<file path="src/rtl/riscv_pkg.sv">
// rtl/riscv_pkg.sv - shared types and constants for the fetch stage and controller
//
// Purpose: fetch FSM state encoding, the canonical NOP instruction, and the
// opcode / funct3 / ALU-op encodings shared with the controller.
// Ports: none (package).

package riscv_pkg;

    // addi x0, x0, 0
    localparam logic [31:0] NOP_INST = 32'h0000_0013;

    typedef enum logic [2:0] {
        ST_BOOT  = 3'd0,
        ST_FETCH = 3'd1,
        ST_WAIT  = 3'd2,
        ST_ISSUE = 3'd3,
        ST_FAULT = 3'd4
    } fetch_state_t;

    typedef enum logic [6:0] {
        OPC_LUI    = 7'b0110111,
        OPC_AUIPC  = 7'b0010111,
        OPC_JAL    = 7'b1101111,
        OPC_JALR   = 7'b1100111,
        OPC_BRANCH = 7'b1100011,
        OPC_LOAD   = 7'b0000011,
        OPC_STORE  = 7'b0100011,
        OPC_OPIMM  = 7'b0010011,
        OPC_OP     = 7'b0110011
    } opcode_t;

    typedef enum logic [2:0] {
        F3_ADD_SUB = 3'b000,
        F3_SLL     = 3'b001,
        F3_SLT     = 3'b010,
        F3_SLTU    = 3'b011,
        F3_XOR     = 3'b100,
        F3_SRL_SRA = 3'b101,
        F3_OR      = 3'b110,
        F3_AND     = 3'b111
    } funct3_t;

    typedef enum logic [3:0] {
        ALU_ADD   = 4'd0,
        ALU_SUB   = 4'd1,
        ALU_SLL   = 4'd2,
        ALU_SLT   = 4'd3,
        ALU_SLTU  = 4'd4,
        ALU_XOR   = 4'd5,
        ALU_SRL   = 4'd6,
        ALU_SRA   = 4'd7,
        ALU_OR    = 4'd8,
        ALU_AND   = 4'd9,
        ALU_PASSB = 4'd10
    } alu_op_t;

endpackage

</file>
<file path="src/rtl/pc_next_logic.sv">
// rtl/pc_next_logic.sv - combinational next-PC mux with alignment check
//
// Purpose: selects pc+4 or the jump/branch target, clears target bit 0
// (JALR semantics) and flags a target that is not word aligned.
// Ports:
//   pc         in   current PC
//   PCSel      in   0 = pc+4, 1 = alu_out target
//   alu_out    in   ALU result used as target
//   pc_plus4   out  pc+4, modulo 2^nbit
//   next_pc    out  selected next PC
//   misaligned out  next_pc[1] set

module pc_next_logic #(
    parameter int nbit = 32
) (
    input  logic [nbit-1:0] pc,
    input  logic            PCSel,
    input  logic [nbit-1:0] alu_out,
    output logic [nbit-1:0] pc_plus4,
    output logic [nbit-1:0] next_pc,
    output logic            misaligned
);

    localparam logic [nbit-1:0] CLR_BIT0 = {{(nbit-1){1'b1}}, 1'b0};

    always_comb begin
        pc_plus4   = pc + nbit'(4);
        next_pc    = PCSel ? (alu_out & CLR_BIT0) : pc_plus4;
        // bit 0 is always cleared, so only bit 1 can make the target unaligned
        misaligned = next_pc[1];
    end

endmodule

</file>
<file path="src/rtl/fetch_unit.sv">
// rtl/fetch_unit.sv - instruction-fetch stage owning the PC
//
// Purpose: issues instruction-memory requests, holds the fetched word on
// inst until the core retires it, then advances the PC.
// Ports:
//   clk, rst_n       in   clock, synchronous active-low reset
//   PCSel, alu_out   in   next-PC select and target, sampled on exec_done
//   exec_done        in   retire strobe for the current inst
//   imem_req/addr    out  memory request, held until imem_valid
//   imem_rdata/valid in   memory response (may arrive with the request)
//   inst, inst_valid out  instruction to decoder and its qualifier
//   pc, pc_plus4     out  address of inst and its successor
//   fault            out  sticky misaligned-target flag
//   instret          out  retired-instruction counter

module fetch_unit
    import riscv_pkg::fetch_state_t;
    import riscv_pkg::ST_BOOT;
    import riscv_pkg::ST_FETCH;
    import riscv_pkg::ST_WAIT;
    import riscv_pkg::ST_ISSUE;
    import riscv_pkg::ST_FAULT;
#(
    parameter int              nbit     = 32,
    parameter logic [nbit-1:0] RESET_PC = '0,
    parameter logic [nbit-1:0] NOP_INST = nbit'(riscv_pkg::NOP_INST)
) (
    input  logic            clk,
    input  logic            rst_n,
    input  logic            PCSel,
    input  logic [nbit-1:0] alu_out,
    input  logic            exec_done,
    output logic            imem_req,
    output logic [nbit-1:0] imem_addr,
    input  logic [nbit-1:0] imem_rdata,
    input  logic            imem_valid,
    output logic [nbit-1:0] inst,
    output logic            inst_valid,
    output logic [nbit-1:0] pc,
    output logic [nbit-1:0] pc_plus4,
    output logic            fault,
    output logic [nbit-1:0] instret
);

    fetch_state_t    state_q,      state_d;
    logic [nbit-1:0] pc_q,         pc_d;
    logic [nbit-1:0] inst_q,       inst_d;
    logic            inst_valid_q, inst_valid_d;
    logic            fault_q,      fault_d;
    logic [nbit-1:0] instret_q,    instret_d;

    logic [nbit-1:0] next_pc;
    logic            misaligned;

    pc_next_logic #(.nbit(nbit)) u_pc_next (
        .pc         (pc_q),
        .PCSel      (PCSel),
        .alu_out    (alu_out),
        .pc_plus4   (pc_plus4),
        .next_pc    (next_pc),
        .misaligned (misaligned)
    );

    always_comb begin
        state_d      = state_q;
        pc_d         = pc_q;
        inst_d       = inst_q;
        inst_valid_d = inst_valid_q;
        fault_d      = fault_q;
        instret_d    = instret_q;
        imem_req     = 1'b0;
        imem_addr    = pc_q;

        unique case (state_q)
            ST_BOOT: begin
                state_d = ST_FETCH;
            end
            ST_FETCH, ST_WAIT: begin
                imem_req = 1'b1;
                if (imem_valid) begin
                    inst_d       = imem_rdata;
                    inst_valid_d = 1'b1;
                    state_d      = ST_ISSUE;
                end else begin
                    state_d      = ST_WAIT;
                end
            end
            ST_ISSUE: begin
                if (exec_done) begin
                    inst_valid_d = 1'b0;
                    inst_d       = NOP_INST;
                    if (misaligned) begin
                        // PC stays on the offending branch so it can be inspected
                        fault_d = 1'b1;
                        state_d = ST_FAULT;
                    end else begin
                        pc_d      = next_pc;
                        instret_d = instret_q + nbit'(1);
                        state_d   = ST_FETCH;
                    end
                end
            end
            ST_FAULT: begin
                state_d = ST_FAULT;
            end
            default: begin
                state_d = ST_BOOT;
            end
        endcase
    end

    always_ff @(posedge clk) begin
        if (!rst_n) begin
            state_q      <= ST_BOOT;
            pc_q         <= RESET_PC;
            inst_q       <= NOP_INST;
            inst_valid_q <= 1'b0;
            fault_q      <= 1'b0;
            instret_q    <= '0;
        end else begin
            state_q      <= state_d;
            pc_q         <= pc_d;
            inst_q       <= inst_d;
            inst_valid_q <= inst_valid_d;
            fault_q      <= fault_d;
            instret_q    <= instret_d;
        end
    end

    assign inst       = inst_q;
    assign inst_valid = inst_valid_q;
    assign pc         = pc_q;
    assign fault      = fault_q;
    assign instret    = instret_q;

endmodule
</file>
<file path="config.mk">
export PLATFORM = ihp-sg13g2
export DESIGN_NAME = fetch_unit
export DESIGN_NICKNAME = d
export VERILOG_FILES = /design/src/rtl/riscv_pkg.sv /design/src/rtl/pc_next_logic.sv /design/src/rtl/fetch_unit.sv
export SDC_FILE = /design/constraint.sdc
export NUM_CORES = 1
export LEC_CHECK = 0
export ABC_CLOCK_PERIOD_IN_PS = 2000
export BUFFER_PORTS_ARGS = -buffer_cell sg13g2_buf_2
export CORE_ASPECT_RATIO = 1.5
export CORE_MARGIN = 35
export CORE_UTILIZATION = 56
export DETAILED_ROUTE_END_ITERATION = 6
export GPL_ROUTABILITY_DRIVEN = 0
export GPL_TIMING_DRIVEN = 0
export PLACE_DENSITY = 0.88
export SLEW_MARGIN = 0
export SYNTH_ARGS = -nofsm -noshare
export SYNTH_HDL_FRONTEND = slang
export SYNTH_SLANG_ARGS = --single-unit
</file>
<file path="constraint.sdc">
create_clock -name clk -period 2 [get_ports clk]
set_input_delay 0.3 -clock clk [delete_from_list [all_inputs] [get_ports clk]]
set_output_delay 0.3 -clock clk [all_outputs]
set_load 0.01 [all_outputs]
</file>
<file path="ihp-sg13g2_excerpts/config.mk">
# Excerpt of ihp-sg13g2/config.mk
# A value set with ?= is a default, which the design's own settings replace.
export DONT_USE_CELLS += \
sg13g2_lgcp_1 \
sg13g2_sighold \
sg13g2_slgcp_1 \
sg13g2_dfrbp_2
export MIN_ROUTING_LAYER    ?= Metal2
export MAX_ROUTING_LAYER    ?= Metal5
</file>
<file path="ihp-sg13g2_excerpts/tech.lef">
# Excerpt of ihp-sg13g2/lef/sg13g2_tech.lef
LAYER Metal2
  TYPE ROUTING ;
  DIRECTION VERTICAL ;
  PITCH 0.48 ;
  WIDTH 0.20 ;
END Metal2
LAYER Metal3
  TYPE ROUTING ;
  DIRECTION HORIZONTAL ;
  PITCH 0.42 ;
  WIDTH 0.20 ;
END Metal3
LAYER Metal4
  TYPE ROUTING ;
  DIRECTION VERTICAL ;
  PITCH 0.48 ;
  WIDTH 0.20 ;
END Metal4
LAYER Metal5
  TYPE ROUTING ;
  DIRECTION HORIZONTAL ;
  PITCH 0.42 ;
  WIDTH 0.20 ;
END Metal5
# Excerpt of ihp-sg13g2/lef/sg13g2_stdcell.lef
SITE CoreSite
  CLASS CORE ;
  SIZE 0.48 BY 3.78 ;
END CoreSite
</file>
<file path="ihp-sg13g2_excerpts/setRC.tcl">
# Excerpt of ihp-sg13g2/setRC.tcl
# Resistance in kohm and capacitance in pF, per um of wire. Final timing uses extracted values instead.
set_layer_rc -layer Metal2 -resistance 2.53519E-03 -capacitance 1.69121E-04
set_layer_rc -layer Metal3 -resistance 1.54329E-03 -capacitance 1.82832E-04
set_layer_rc -layer Metal4 -resistance 6.31424E-04 -capacitance 1.66454E-04
set_layer_rc -layer Metal5 -resistance 6.84051E-04 -capacitance 8.57431E-05
set_wire_rc -signal -resistance 2.07259E-03 -capacitance 1.73072E-04
set_wire_rc -clock -resistance 2.48603E-03 -capacitance 1.44812E-04
</file>
<file path="ihp-sg13g2_excerpts/cells.lib">
/* Excerpt of the cell library that the flow read, with its values unchanged. Cells: for some kinds
   of gate, the type with the most instances after synthesis (run 1). It also covers part of the
   worst setup path after layout (run 1). Delay tables are given for some arcs of that path, cut to
   the rows and columns near its slews and loads. Where several tables fit an arc's edges, the
   slowest sets its delay; tables that set no delay on this path are left out. Further tables are
   examples, with their first few index points only. Other cells, attributes and tables are omitted.
   */
/* ihp-sg13g2/lib/sg13g2_stdcell_typ_1p20V_25C.lib */
library (sg13g2_stdcell_typ_1p20V_25C) {
  delay_model : table_lookup;
  capacitive_load_unit (1,pf);
  leakage_power_unit : "1pW";
  time_unit : "1ns";
  voltage_unit : "1V";
  input_threshold_pct_fall : 50;
  input_threshold_pct_rise : 50;
  nom_temperature : 25;
  nom_voltage : 1.2;
  output_threshold_pct_fall : 50;
  output_threshold_pct_rise : 50;
  slew_lower_threshold_pct_fall : 20;
  slew_lower_threshold_pct_rise : 20;
  slew_upper_threshold_pct_fall : 80;
  slew_upper_threshold_pct_rise : 80;
  operating_conditions (sg13g2_stdcell_typ_1p20V_25C) {
    process : 1;
    temperature : 25;
    voltage : 1.2;
  }
  lu_table_template (TIMING_DELAY_7x7ds1) {
    variable_1 : input_net_transition;
    variable_2 : total_output_net_capacitance;
  }
  power_lut_template (passive_POWER_7x1ds1) {
    variable_1 : input_transition_time;
  }
  cell (sg13g2_buf_1) {
    area : 7.2576;
    cell_leakage_power : 110.317;
    pin (X) {
      direction : "output";
      function : "A";
      timing () {
        related_pin : "A";
        timing_sense : positive_unate;
        timing_type : combinational;
        cell_rise (TIMING_DELAY_7x7ds1) {
          index_1 ("0.0186, 0.0966");
          index_2 ("0.0234, 0.039");
          values ( \
            "0.115315, 0.158891", \
            "0.149228, 0.192875" \
          );
        }
      }
    }
    pin (A) {
      direction : "input";
      capacitance : 0.00226339;
    }
  }
  cell (sg13g2_dfrbpq_1) {
    area : 48.9888;
    cell_leakage_power : 510.516;
    pin (Q) {
      direction : "output";
      function : "IQ";
      timing () {
        related_pin : "CLK";
        timing_sense : non_unate;
        timing_type : rising_edge;
        cell_rise (TIMING_DELAY_7x7ds1) {
          index_1 ("0.0186, 0.0966");
          index_2 ("0.001, 0.0234");
          values ( \
            "0.156312, 0.221556", \
            "0.193883, 0.259702" \
          );
        }
      }
    }
    pin (CLK) {
      direction : "input";
      capacitance : 0.00276968;
      internal_power () {
        rise_power (passive_POWER_7x1ds1) {
          index_1 ("0.0186, 0.0966, 0.174");
          values ( \
            "0.0110468, 0.0106605, 0.0106869" \
          );
        }
      }
    }
    pin (D) {
      direction : "input";
      capacitance : 0.00141962;
    }
    pin (RESET_B) {
      direction : "input";
      capacitance : 0.00508666;
    }
    ff (IQ,IQN) {
      clear : "RESET_B'";
      clocked_on : "CLK";
      next_state : "D";
    }
  }
  cell (sg13g2_nand2_1) {
    area : 7.2576;
    cell_leakage_power : 81.2456;
    pin (Y) {
      direction : "output";
      function : "!(A*B)";
    }
    pin (A) {
      direction : "input";
      capacitance : 0.00288593;
    }
    pin (B) {
      direction : "input";
      capacitance : 0.00297812;
    }
  }
  cell (sg13g2_nand4_1) {
    area : 10.8864;
    pin (Y) {
      direction : "output";
      function : "!(A*B*C*D)";
      timing () {
        related_pin : "C";
        timing_sense : negative_unate;
        timing_type : combinational;
        cell_fall (TIMING_DELAY_7x7ds1) {
          index_1 ("0.0186, 0.0966, 0.174");
          index_2 ("0.001, 0.0234");
          values ( \
            "0.0791897, 0.257114", \
            "0.10484, 0.287102", \
            "0.122763, 0.31317" \
          );
        }
      }
    }
    pin (A) {
      direction : "input";
      capacitance : 0.00287103;
    }
    pin (B) {
      direction : "input";
      capacitance : 0.00301034;
    }
    pin (C) {
      direction : "input";
      capacitance : 0.00302907;
    }
    pin (D) {
      direction : "input";
      capacitance : 0.00299934;
    }
  }
  cell (sg13g2_nor4_2) {
    area : 21.7728;
    pin (Y) {
      direction : "output";
      function : "!(A+B+C+D)";
      timing () {
        related_pin : "D";
        timing_sense : negative_unate;
        timing_type : combinational;
        cell_rise (TIMING_DELAY_7x7ds1) {
          index_1 ("0.0186, 0.0966");
          index_2 ("0.001, 0.0468, 0.078");
          values ( \
            "0.0622659, 0.339914, 0.524625", \
            "0.0865372, 0.365531, 0.550956" \
          );
        }
      }
    }
    pin (A) {
      direction : "input";
      capacitance : 0.00575888;
    }
    pin (B) {
      direction : "input";
      capacitance : 0.00571716;
    }
    pin (C) {
      direction : "input";
      capacitance : 0.00567206;
    }
    pin (D) {
      direction : "input";
      capacitance : 0.00553397;
    }
  }
  cell (sg13g2_or4_1) {
    area : 14.5152;
    pin (X) {
      direction : "output";
      function : "(A+B+C+D)";
      timing () {
        related_pin : "B";
        timing_sense : positive_unate;
        timing_type : combinational;
        cell_fall (TIMING_DELAY_7x7ds1) {
          index_1 ("0.0966, 0.174, 0.3294");
          index_2 ("0.001, 0.0234");
          values ( \
            "0.207851, 0.294941", \
            "0.227657, 0.315357", \
            "0.258387, 0.349032" \
          );
        }
      }
    }
    pin (A) {
      direction : "input";
      capacitance : 0.00258785;
    }
    pin (B) {
      direction : "input";
      capacitance : 0.00249715;
    }
    pin (C) {
      direction : "input";
      capacitance : 0.00246439;
    }
    pin (D) {
      direction : "input";
      capacitance : 0.00238229;
    }
  }
  cell (sg13g2_xnor2_1) {
    area : 14.5152;
    pin (Y) {
      direction : "output";
      function : "!(A^B)";
      timing () {
        related_pin : "B";
        timing_sense : positive_unate;
        timing_type : combinational;
        when : "A";
        cell_rise (TIMING_DELAY_7x7ds1) {
          index_1 ("0.0966, 0.174");
          index_2 ("0.001, 0.0234");
          values ( \
            "0.100331, 0.168662", \
            "0.121679, 0.190904" \
          );
        }
      }
    }
    pin (A) {
      direction : "input";
      capacitance : 0.00562179;
    }
    pin (B) {
      direction : "input";
      capacitance : 0.00508831;
    }
  }
}
</file>
# Cells and area after synthesis (run 1), for the excerpt's cell types
synth_cells_by_type:
  columns: ["cell_type", "n", "area_um2"]
  rows:
  - ["dfrbpq_1", 99, 4849.9]
  - ["buf_1", 82, 595.1]
  - ["nand2_1", 72, 522.5]
  - ["xnor2_1", 25, 362.9]
  - ["nand4_1", 24, 261.3]
  - ["nor4_2", 6, 130.6]
  - ["or4_1", 1, 14.5]
  - ["other types (26)", 413, 4119.8]
  - ["all cells", 722, 10856.7]

# Slew, load and delay along the final worst setup path (run 1)
# Loads are pin plus wire capacitance. Wire resistance can move a delay away from a plain table lookup.
layout_launch:
  path_type: "flip-flop to output port"
  launch_clk_at_ns: 0.2986
layout_arcs:
  columns: ["cell_type", "pins", "edge_in_out", "wire_delay_in_ns", "input_slew_ns", "fanout", "load_cap_pF", "cell_delay_ns"]
  rows:
  - ["dfrbpq_1", "CLK -> Q", "rise -> rise", 0.0000, 0.0295, 3, 0.0106, 0.1894]
  - ["buf_1", "A -> X", "rise -> rise", 0.0001, 0.0522, 6, 0.0309, 0.1506]
  - ["nand4_1", "C -> Y", "rise -> fall", 0.0005, 0.1317, 3, 0.0169, 0.2450]
  - ["or4_1", "B -> X", "fall -> fall", 0.0001, 0.2161, 2, 0.0163, 0.2961]
  - ["buf_1", "A -> X", "fall -> fall", 0.0004, 0.0870, 1, 0.0090, 0.1016]
  - ["nor4_2", "D -> Y", "fall -> rise", 0.0002, 0.0383, 2, 0.0124, 0.1374]
  - ["xnor2_1", "B -> Y", "rise -> rise", 0.0002, 0.1640, 1, 0.0032, 0.1256]
  - ["buf_2", "A -> X", "rise -> rise", 0.0000, 0.0797, 1, 0.0197, 0.1141]
layout_capture:
  arrival_time_ns: 1.6603
  required_time_ns: 1.7000
  setup_slack_ns: 0.0397

==> results.py, run 1 <==
metrics = {
    "status": {
        "outcome": "finished, violations left",
        "violations": "fanout limit",
    },
    "clocking": {
        "h-tree-depth": 4,
        "cts_max_path_buffers": 2,
        "clk_pin_slew_ns": 0.03,
        "hold_buffers": 0,
        "clock_sinks": 99,
        "cts_tree": "done",
        "numCtsBuffers": 17,
        "cts_root_buf": "buf_8",
        "clk_latency_ns": 0.30,
    },
    "logic_synthesis": {
        "ys_seq_area_share_pct": 44.67,
        "ys.warnings.count": 1,
        "avgSynthCellArea_um2": 15.04,
        "synth_cells": 722,
        "synthDistinctLibCells": 33,
        "ys_seq_elements": 99,
        "syn_area_mm2": 0.01086,
    },
    "worst_setup_path": {
        "cpPeakStageDelay_ns": 0.30,
        "critPathArrivalTime_ns": 1.66,
        "critPathCaptureType": "output pin",
        "critPathBufInv": 3,
        "critical_path_peak_fanout": 6,
        "critical_path.cell_chain": "buf_1 -> nand4_1 -> or4_1 -> buf_1 -> nor4_2 -> xnor2_1 -> buf_2",
        "crit_family": "simple AND/OR/NAND/NOR gates",
        "cpMostUsedCell": "buf_1",
        "rrSetupSlack_ns": 0.16,
        "rr_worst_depth": 9,
        "r2r-end": "imem_addr[28]$_SDFFE_PN0P_",
        "critPathRequiredTime_ns": 1.70,
        "criticalPathCategory": "register to output pin",
        "start_kind": "register",
        "critPathSlowestCell": "or4_1",
        "r2r-start": "state_q[0]$_SDFFE_PN0P_",
    },
    "sta": {
        "setup_violations": 0,
        "max_freq_mhz": 510.1,
        "worst_pin_slew_ns": 0.3947,
        "hold_viol_final": 0,
        "hold_ws_ns": 0.1711,
        "post-route-period-util_pct": 98.01,
        "slew_viol_final": 0,
        "max_slew_margin_pct": 84.26,
        "finalClockSkew_ns": 0.009427,
        "drv_fanout": 1,
        "min_period_ns": 1.960,
    },
    "floorplan": {
        "die_y_um": 240.5,
        "start_util_pct": 57.63,
        "coreArea_mm2": 0.01884,
        "rows": 44,
        "io_pins": 232,
        "dieArea_mm2": 0.04418,
        "die_x_um": 183.7,
        "n_tap_cell": 0,
    },
    "worst_hold_path": {
        "min_to": "inst[13]$_SDFFE_PN0P_",
        "min_path_type": "primary input to register",
        "hold_depth": 3,
        "min_from": "imem_rdata[13]",
    },
    "layout": {
        "post-route-util_pct": 80.12,
        "n_fill_cell": 832,
        "areaGrowthSynthToFinish_pct": 39.04,
        "drive_gt1_share_pct": 25.44,
        "nNetsFinal": 1206,
        "antenna_cells": 0,
    },
    "global_route": {
        "grt_usage_pct": 10.13,
        "grt_pass1_vias": 6231,
        "grt_overflow_total": 0,
        "grt_pass1_wl_um": 49050,
        "antenna_found_initial": 0,
        "grt_max_degree": 17,
    },
    "placement": {
        "io_buffers": 222,
        "dp_hpwl_um": 28900,
    },
    "drt": {
        "drtIter0Drc": 429,
        "ant_nets": 0,
        "routed_via_density": 5.849,
        "dr.pass1.iters": 5,
        "routedWlPerCell_um": 30.67,
        "wl_um": 35210,
        "drc_errors": 0,
        "vias": 6715,
    },
    "power": {
        "power.density_mw_per_mm2": 333.4,
        "p_leak_nw": 332.0,
        "ir_drop_v": 0.009702,
    },
    "flow_run": {
        "drv_cap": 0,
    },
}
worst min-delay path: stages:
cell and delay [ns]:
buf_2 0.06, nand2_1 0.03, a21oi_1 0.05
state kept, by name, indices dropped and copies added (netlist names):
register and count:
inst_valid 1, instret 32, imem_addr 30, state_q 3
fault 1, inst 32
layer usage:
layer	global-route usage [%]	routed length, µm	vias up
Metal5	0	59	-
Metal4	1.268	3309	18
Metal3	14.05	13750	395
Metal2	26.62	18090	3000
Metal1	-	-	3302
per-stage QoR:
step	setup WS [ns]	std cells	cell area, µm²	TNS, ns	power, mW
after floorplan	0.4966	825	11600	0	3.002
after global routing	-0.05210	1148	15100	-0.1451	5.177
after CTS	-0.01227	1130	14880	-0.01227	5.048
after global placement	0.2306	1047	13620	0	3.174
final	0.03972	1148	15100	0	5.033
after detailed placement	-0.05618	1090	13930	-0.06230	3.210
cells in the mapped netlist, drive strengths merged:
cell type	count	area (µm²)
a221oi	6	87.09
o21ai	53	480.8
nor3	17	154.2
nand3b	3	38.10
inv	14	76.20
xnor2	25	362.9
nand2b	4	36.29
or2	3	27.22
a22oi	19	206.1
tielo	1	7.258
xor2	21	304.8
nand2	72	522.5
buf	103	874.5
a21o	11	139.7
nor2	49	359.3
and2	20	181.4
and3	9	114.3
nor2b	2	18.14
nor4	14	217.7
nand4	24	261.3
dfrbpq	99	4850
and4	7	101.6
nand3	55	499.0
or4	1	14.52
a21oi	67	607.8
or3	17	215.9
mux2	5	90.72
tiehi	1	7.258
kinds of logic (layout without fill, tap and decap cells):
logic type / count (synthesis) / in the layout / share of synthesized area [%]
compound gates: 156 / 156 / 14.02
buf+inv: 117 / 440 / 8.757
other cells: 2 / 105 / 0.1337
mux: 5 / 5 / 0.8356
xor+xnor: 46 / 46 / 6.150
simple gates: 297 / 297 / 25.44
flops: 99 / 99 / 44.67
layout by cell type (no fill, tap or decap), types with 5 or more instances in the layout:
cell type	n
a21o_1	11
a21oi_1	67
a221oi_1	6
a22oi_1	19
and2_1	19
and3_1	9
and4_1	7
buf_1	141
buf_16	16
buf_2	238
buf_4	12
buf_8	6
dfrbpq_1	95
inv_1	27
mux2_1	5
nand2_1	71
nand3_1	55
nand4_1	24
nor2_1	48
nor3_1	12
nor3_2	5
nor4_1	6
nor4_2	8
o21ai_1	53
or3_1	17
tiehi	99
tielo	6
xnor2_1	25
xor2_1	21
final cells by class:
cell class / count / area [µm²] / share of cell area, %
clock inverters: 13 / 70.76 / 0.4688
tie cells: 105 / 762.0 / 5.048
plain buffers: 103 / 883.6 / 5.853
repair buffers: 293 / 2591 / 17.16
inverters: 14 / 76.20 / 0.5048
flip-flops and latches: 99 / 4857 / 32.18
multi-input cells: 504 / 5106 / 33.82
clock buffers: 17 / 749.3 / 4.964
how the worst max path moves through the flow:
stage,start,to,slack (ns),cells past startpoint
2_1_floorplan,imem_addr[4]$_SDFFE_PN0P_,pc_plus4[28],0.50,6
3_3_place_gp,imem_addr[4]$_SDFFE_PN0P_,pc_plus4[31],0.23,8
3_5_place_dp,PCSel,imem_addr[28]$_SDFFE_PN0P_,-0.06,11
4_1_cts,imem_addr[13]$_SDFFE_PN0P_,pc_plus4[28],-0.01,6
5_1_grt,imem_addr[23]$_SDFFE_PN0P_,pc_plus4[28],-0.05,7
6_report,imem_addr[23]$_SDFFE_PN0P_,pc_plus4[28],0.04,7
report_power, final:
part / total [mW] / internal [mW] / switching, mW
sequential: 2.78 / 2.76 / 0.0236
clock: 1.84 / 1.22 / 0.620
combinational: 0.415 / 0.160 / 0.256
total: 5.03 / 4.13 / 0.899
repair_timing:
action | 4_1_cts | 5_1_grt
setup buffers | 10 | 18
pin swaps | 6 | 13
endpoints found under the setup margin | 12 | 18
hold endpoints to repair | 0 | 0
resized for setup | 9 | 13
(Power assumes the default switching activity.)
==> inputs of run 2 (changes only) <==
Settings changed: ABC_CLOCK_PERIOD_IN_PS 2000 to 1640, CORE_UTILIZATION 56 to 47, PLACE_DENSITY 0.88 to 0.79.
Clock period 2 ns to 1.64 ns, I/O delays scaled along.
==> results.py, run 2 (synthesized netlist as in run 1, its figures left out) <==
metrics = {
    "sta": {
        "post-route-worst-setup-slack_ns": -0.3320,
        "min_period_ns": 1.972,
        "hold_ws_ns": 0.1139,
        "worst_pin_slew_ns": 0.3564,
        "hold_viol_final": 0,
        "setup_violations": 30,
        "max_freq_mhz": 507.1,
        "max_slew_margin_pct": 85.79,
        "drv_fanout": 1,
        "slew_viol_final": 0,
        "post-route-period-util_pct": 120.2,
        "rsz0062_at_grt": "yes",
        "finalClockSkew_ns": 0.009747,
    },
    "layout": {
        "antenna_cells": 0,
        "stdcell_count": 1253,
        "final_common_cell": "buf_2",
        "drive_gt1_share_pct": 27.93,
        "nNetsFinal": 1311,
        "areaGrowthSynthToFinish_pct": 49.40,
        "post-route-cell-area_mm2": 0.01622,
        "final_cell_mix": "buf_2, buf_1, tiehi",
        "n_fill_cell": 1060,
    },
    "worst_setup_path": {
        "crit_family": "buffers and inverters",
        "critPathArrivalTime_ns": 1.73,
        "cpPeakStageDelay_ns": 0.21,
        "critPathCaptureType": "output pin",
        "critPathBufInv": 7,
        "rrSetupSlack_ns": -0.28,
        "critPathRequiredTime_ns": 1.39,
        "critical_path_peak_fanout": 4,
        "start_kind": "register",
        "critPathSlowestCell": "nand4_1",
        "cpMostUsedCell": "buf_8",
        "critical_path.cell_chain": "nand4_1 -> buf_2 -> buf_8 -> buf_1 -> buf_8 -> buf_8 -> buf_8 -> nor3_2 -> nand4_1 -> xnor2_1 -> buf_2",
        "criticalPathCategory": "register to output pin",
    },
    "power": {
        "p_int_mw": 5.050,
        "p_leak_nw": 504.1,
        "pwr-share-comb_pct": 8.4,
        "power.density_mw_per_mm2": 382.1,
        "p_seq_share_pct": 54.8,
        "switching_share_pct": 18.50,
        "ir_drop_v": 0.01428,
        "clkPwrFrac_pct": 36.7,
        "switching_power_mw": 1.147,
    },
    "worst_hold_path": {
        "min_path_type": "primary input to register",
    },
    "clocking": {
        "cts_max_path_buffers": 2,
        "clock_sinks": 99,
        "cts_root_buf": "buf_8",
        "clk_latency_ns": 0.30,
        "clk_pin_slew_ns": 0.03,
        "cts_tree": "done",
        "hold_buffers": 0,
        "h-tree-depth": 4,
        "numCtsBuffers": 17,
    },
    "floorplan": {
        "rows": 48,
        "start_util_pct": 48.32,
        "io_pins": 232,
        "die_x_um": 194.1,
        "coreArea_mm2": 0.02247,
        "n_tap_cell": 0,
        "die_y_um": 256.1,
        "dieArea_mm2": 0.04972,
    },
    "flow_run": {
        "drv_cap": 0,
    },
    "placement": {
        "placed_cells": 1090,
        "placed_cell_area_mm2": 0.01393,
        "io_buffers": 222,
        "dp_hpwl_um": 29330,
        "post-place-ws_ns": -0.3431,
    },
    "drt": {
        "wl_um": 40000,
        "ant_nets": 0,
        "vias": 7491,
        "routed_via_density": 5.978,
        "drtIter0Drc": 605,
        "drc_errors": 0,
        "dr.pass1.iters": 5,
        "routedWlPerCell_um": 31.93,
    },
    "status": {
        "outcome": "finished, violations left",
        "violations": "fanout limit, setup timing",
    },
    "global_route": {
        "grt_usage_pct": 9.825,
        "antenna_found_initial": 0,
        "grt_overflow_total": 0,
        "grt_pass1_vias": 6724,
        "grt_pass1_wl_um": 53010,
        "grt_max_degree": 17,
    },
}
-- run 2: timing repair --
item                       4_1_cts  5_1_grt
resized for setup               50       57
pin swaps                       34       39
setup endpoints to repair       53       69
setup buffers                  109       67
-- run 2: path summary, 6_finish.rpt --
path | from | end | depth (start not counted)
max | imem_addr[5]$_SDFFE_PN0P_ | pc_plus4[23] | 11
min | imem_rdata[10] | inst[10]$_SDFFE_PN0P_ | 3
max reg2reg | imem_addr[5]$_SDFFE_PN0P_ | imem_addr[25]$_SDFFE_PN0P_ | 18
min reg2reg | fault$_SDFFE_PN0P_ | fault$_SDFFE_PN0P_ | 2
-- run 2: layout make-up --
cell class	instances	area (µm²)	area share (%)
inverters	14	78.02	0.4810
repair buffers	406	3658	22.55
clock buffers	17	749.3	4.620
flip-flops and latches	99	4884	30.11
multi-input cells	504	5160	31.81
tie cells	105	762.0	4.698
clock inverters	13	70.76	0.4362
plain buffers	95	858.2	5.291
-- run 2: worst reg2reg max path: stages, from the launching register on --
cell and delay, ns:
dfrbpq_2 0.20, nand4_1 0.13, buf_2 0.12, buf_8 0.08
buf_16 0.07, buf_8 0.07, nor4_2 0.18, buf_1 0.11
buf_1 0.07, buf_1 0.07, buf_2 0.07, buf_1 0.06
buf_1 0.07, buf_1 0.07, buf_1 0.07, buf_1 0.07
a21oi_1 0.09, o21ai_1 0.14, o21ai_1 0.06
-- run 2: power groups by stage --
stage | clock network (mW) | logic, mW | registers, mW
finish | 2.28 | 0.523 | 3.40
global route | 2.40 | 0.572 | 3.40
CTS | 2.30 | 0.502 | 3.39
detailed placement | 0 | 0.497 | 3.42
global placement | 0 | 0.461 | 3.42
floorplan | 0 | 0.231 | 3.43
-- run 2: per-stage QoR --
stage / TNS [ns] / power [mW] / utilization [%]
2_1_floorplan: 0 / 3.661 / -
3_3_place_gp: -0.7133 / 3.879 / 60.61
3_5_place_dp: -14.03 / 3.917 / 62.00
4_1_cts: -3.719 / 6.198 / 70.03
5_1_grt: -8.434 / 6.374 / 72.19
6_report: -5.488 / 6.197 / 72.19
-- run 2: routing by layer --
layer | track usage [%] | up-vias | share of wire [%] | routed length, µm
Metal5 | 0.02862 | - | 0.11 | 46
Metal4 | 1.416 | 14 | 11 | 4247
Metal1 | - | 3507 | - | -
Metal2 | 24.86 | 3433 | 49 | 19710
Metal3 | 14.14 | 537 | 40 | 16000
==> inputs of run 3 (changes only) <==
Settings changed: ABC_AREA set to 1, CORE_UTILIZATION 47 to 45, PLACE_DENSITY 0.79 to 0.78.
==> results.py, run 3 <==
metrics = {
    "drt": {
        "drc_errors": 0,
        "metal2_length_um": 18040,
        "routed_via_density": 5.209,
        "wl_metal3_um": 12150,
        "wl_um": 32400,
        "wl_metal4_um": 2210,
        "ant_nets": 0,
        "vias": 5891,
        "routedWlPerCell_um": 28.65,
        "drtIter0Drc": 354,
        "dr.pass1.iters": 5,
    },
    "clocking": {
        "cts_tree": "done",
        "clk_latency_ns": 0.30,
        "h-tree-depth": 4,
        "clock_sinks": 99,
        "hold_buffers": 0,
        "numCtsBuffers": 17,
        "cts_root_buf": "buf_8",
        "clk_pin_slew_ns": 0.03,
        "cts_max_path_buffers": 2,
    },
    "layout": {
        "stdcell_count": 1131,
        "post-route-cell-area_mm2": 0.01457,
        "nNetsFinal": 1189,
        "drive_gt1_share_pct": 33.16,
        "final_common_cell": "buf_2",
        "post-route-util_pct": 71.23,
        "areaGrowthSynthToFinish_pct": 54.86,
        "n_fill_cell": 998,
        "final_cell_mix": "buf_2, buf_1, tiehi",
        "antenna_cells": 0,
    },
    "worst_setup_path": {
        "rrSetupSlack_ns": -1.08,
        "critPathArrivalTime_ns": 2.61,
        "start_kind": "register",
        "critical_path_peak_fanout": 2,
        "critPathRequiredTime_ns": 1.39,
        "r2r-start": "imem_addr[4]$_SDFFE_PN0P_",
        "worstSetupStartpoint": "imem_addr[4]$_SDFFE_PN0P_",
        "critPathCaptureType": "output pin",
        "criticalPathCategory": "register to output pin",
    },
    "global_route": {
        "grt_overflow_total": 0,
        "antenna_found_initial": 0,
        "grt_usage_pct": 9.580,
        "grt_pass1_wl_um": 49030,
        "grt_pass1_vias": 6191,
        "grt_max_degree": 17,
    },
    "power": {
        "ir_drop_v": 0.01601,
        "power.density_mw_per_mm2": 439.2,
        "p_leak_nw": 463.5,
        "power_mw": 6.397,
    },
    "flow_run": {
        "drv_cap": 0,
    },
    "worst_hold_path": {
        "min_path_type": "primary input to register",
        "min_from": "imem_rdata[12]",
    },
    "status": {
        "violations": "fanout limit, setup timing",
        "outcome": "finished, violations left",
    },
    "placement": {
        "dp_hpwl_um": 23940,
        "placed_cell_area_mm2": 0.01245,
        "placed_cells": 984,
        "post-place-ws_ns": -1.583,
        "io_buffers": 223,
    },
    "floorplan": {
        "start_util_pct": 46.00,
        "dieArea_mm2": 0.04646,
        "io_pins": 232,
        "die_x_um": 188.0,
        "coreArea_mm2": 0.02045,
        "rows": 46,
        "n_tap_cell": 0,
        "die_y_um": 247.1,
    },
    "sta": {
        "rsz0062_at_grt": "yes",
        "hold_viol_final": 0,
        "post-route-period-util_pct": 173.9,
        "setup_violations": 60,
        "post-route-worst-setup-slack_ns": -1.213,
        "finalClockSkew_ns": 0.003804,
        "min_period_ns": 2.853,
        "drv_fanout": 1,
        "max_slew_margin_pct": 90.60,
        "slew_viol_final": 0,
        "hold_ws_ns": 0.1433,
        "setup_tns_ns": -35.05,
        "max_freq_mhz": 350.5,
        "worst_pin_slew_ns": 0.2357,
    },
    "logic_synthesis": {
        "avgSynthCellArea_um2": 14.95,
        "syn_area_mm2": 0.009406,
        "ys_top_cells_by_area": "dfrbpq_1, a21oi_1, nor2_1",
        "netlist.area_leader.share_pct": 51.57,
        "ys.warnings.count": 1,
        "synthDistinctLibCells": 29,
        "synth_top_area_cell": "dfrbpq_1",
        "synthTopCellsByCount": "dfrbpq_1, inv_1, nor2_1",
        "ys.flop_type": "dfrbpq_1",
        "ys_seq_area_share_pct": 51.57,
        "ys_seq_elements": 99,
        "yosysMostFrequentCell": "dfrbpq_1",
        "synth_cells": 629,
    },
}
[run 3: routing by layer]
| metal | part of all wire (%) | vias to the layer above | GRT usage [%] |
|---|---|---|---|
| Metal1 | - | 3013 | - |
| Metal2 | 56 | 2641 | 26.19 |
| Metal3 | 38 | 237 | 12.29 |
| Metal4 | 6.8 | 0 | 1.575 |
| Metal5 | 0 | - | 0 |
[run 3: path summary, 6_finish.rpt]
path,end,cells past startpoint
worst max register to register,imem_addr[26]$_SDFFE_PN0P_,22
worst min register to register,inst_valid$_SDFFE_PN0P_,2
worst max-delay path,pc_plus4[29],18
worst min-delay path,inst[12]$_SDFFE_PN0P_,3
[run 3: kinds of logic after synthesis]
family / synth area share [%]
compound gates: 13.88
flops: 51.57
xor+xnor: 3.550
other cells: 0.1543
simple gates: 21.24
buf+inv: 9.608
[run 3: layout make-up]
type,count,area [µm²],area share [%]
repair buffers,370,3284,22.55
multi-input cells,388,3923,26.93
clock buffers,17,749.3,5.144
tie cells,105,762.0,5.232
plain buffers,68,495.3,3.401
inverters,71,411.9,2.828
clock inverters,13,70.76,0.4858
flip-flops and latches,99,4870,33.43
[run 3: critical path, cell delays in order (launching register included)]
cell and delay (ns):
dfrbpq_2 0.19, nand3_1 0.11, buf_2 0.11, nor3_2 0.10, nand4_1 0.11, buf_2 0.11
nor3_2 0.14, nand4_1 0.16, buf_1 0.11, nor3_2 0.10, nand4_1 0.17, nor3_2 0.13
nand4_1 0.19, nor3_2 0.13, buf_2 0.13, nand2_2 0.07, xor2_1 0.12, inv_1 0.05
buf_2 0.09
[run 3: report_power, final]
part,internal (mW),switching (mW),total (mW)
Clock,1.48,0.754,2.24
Combinational,0.288,0.403,0.691
Sequential,3.42,0.0484,3.47
[run 3: timing repair]
action                     in CTS  in global routing
resized for setup              45                 74
setup buffers                 255                 45
setup endpoints to repair      63                107
pin swaps                      45                 44
hold endpoints to repair        0                  0
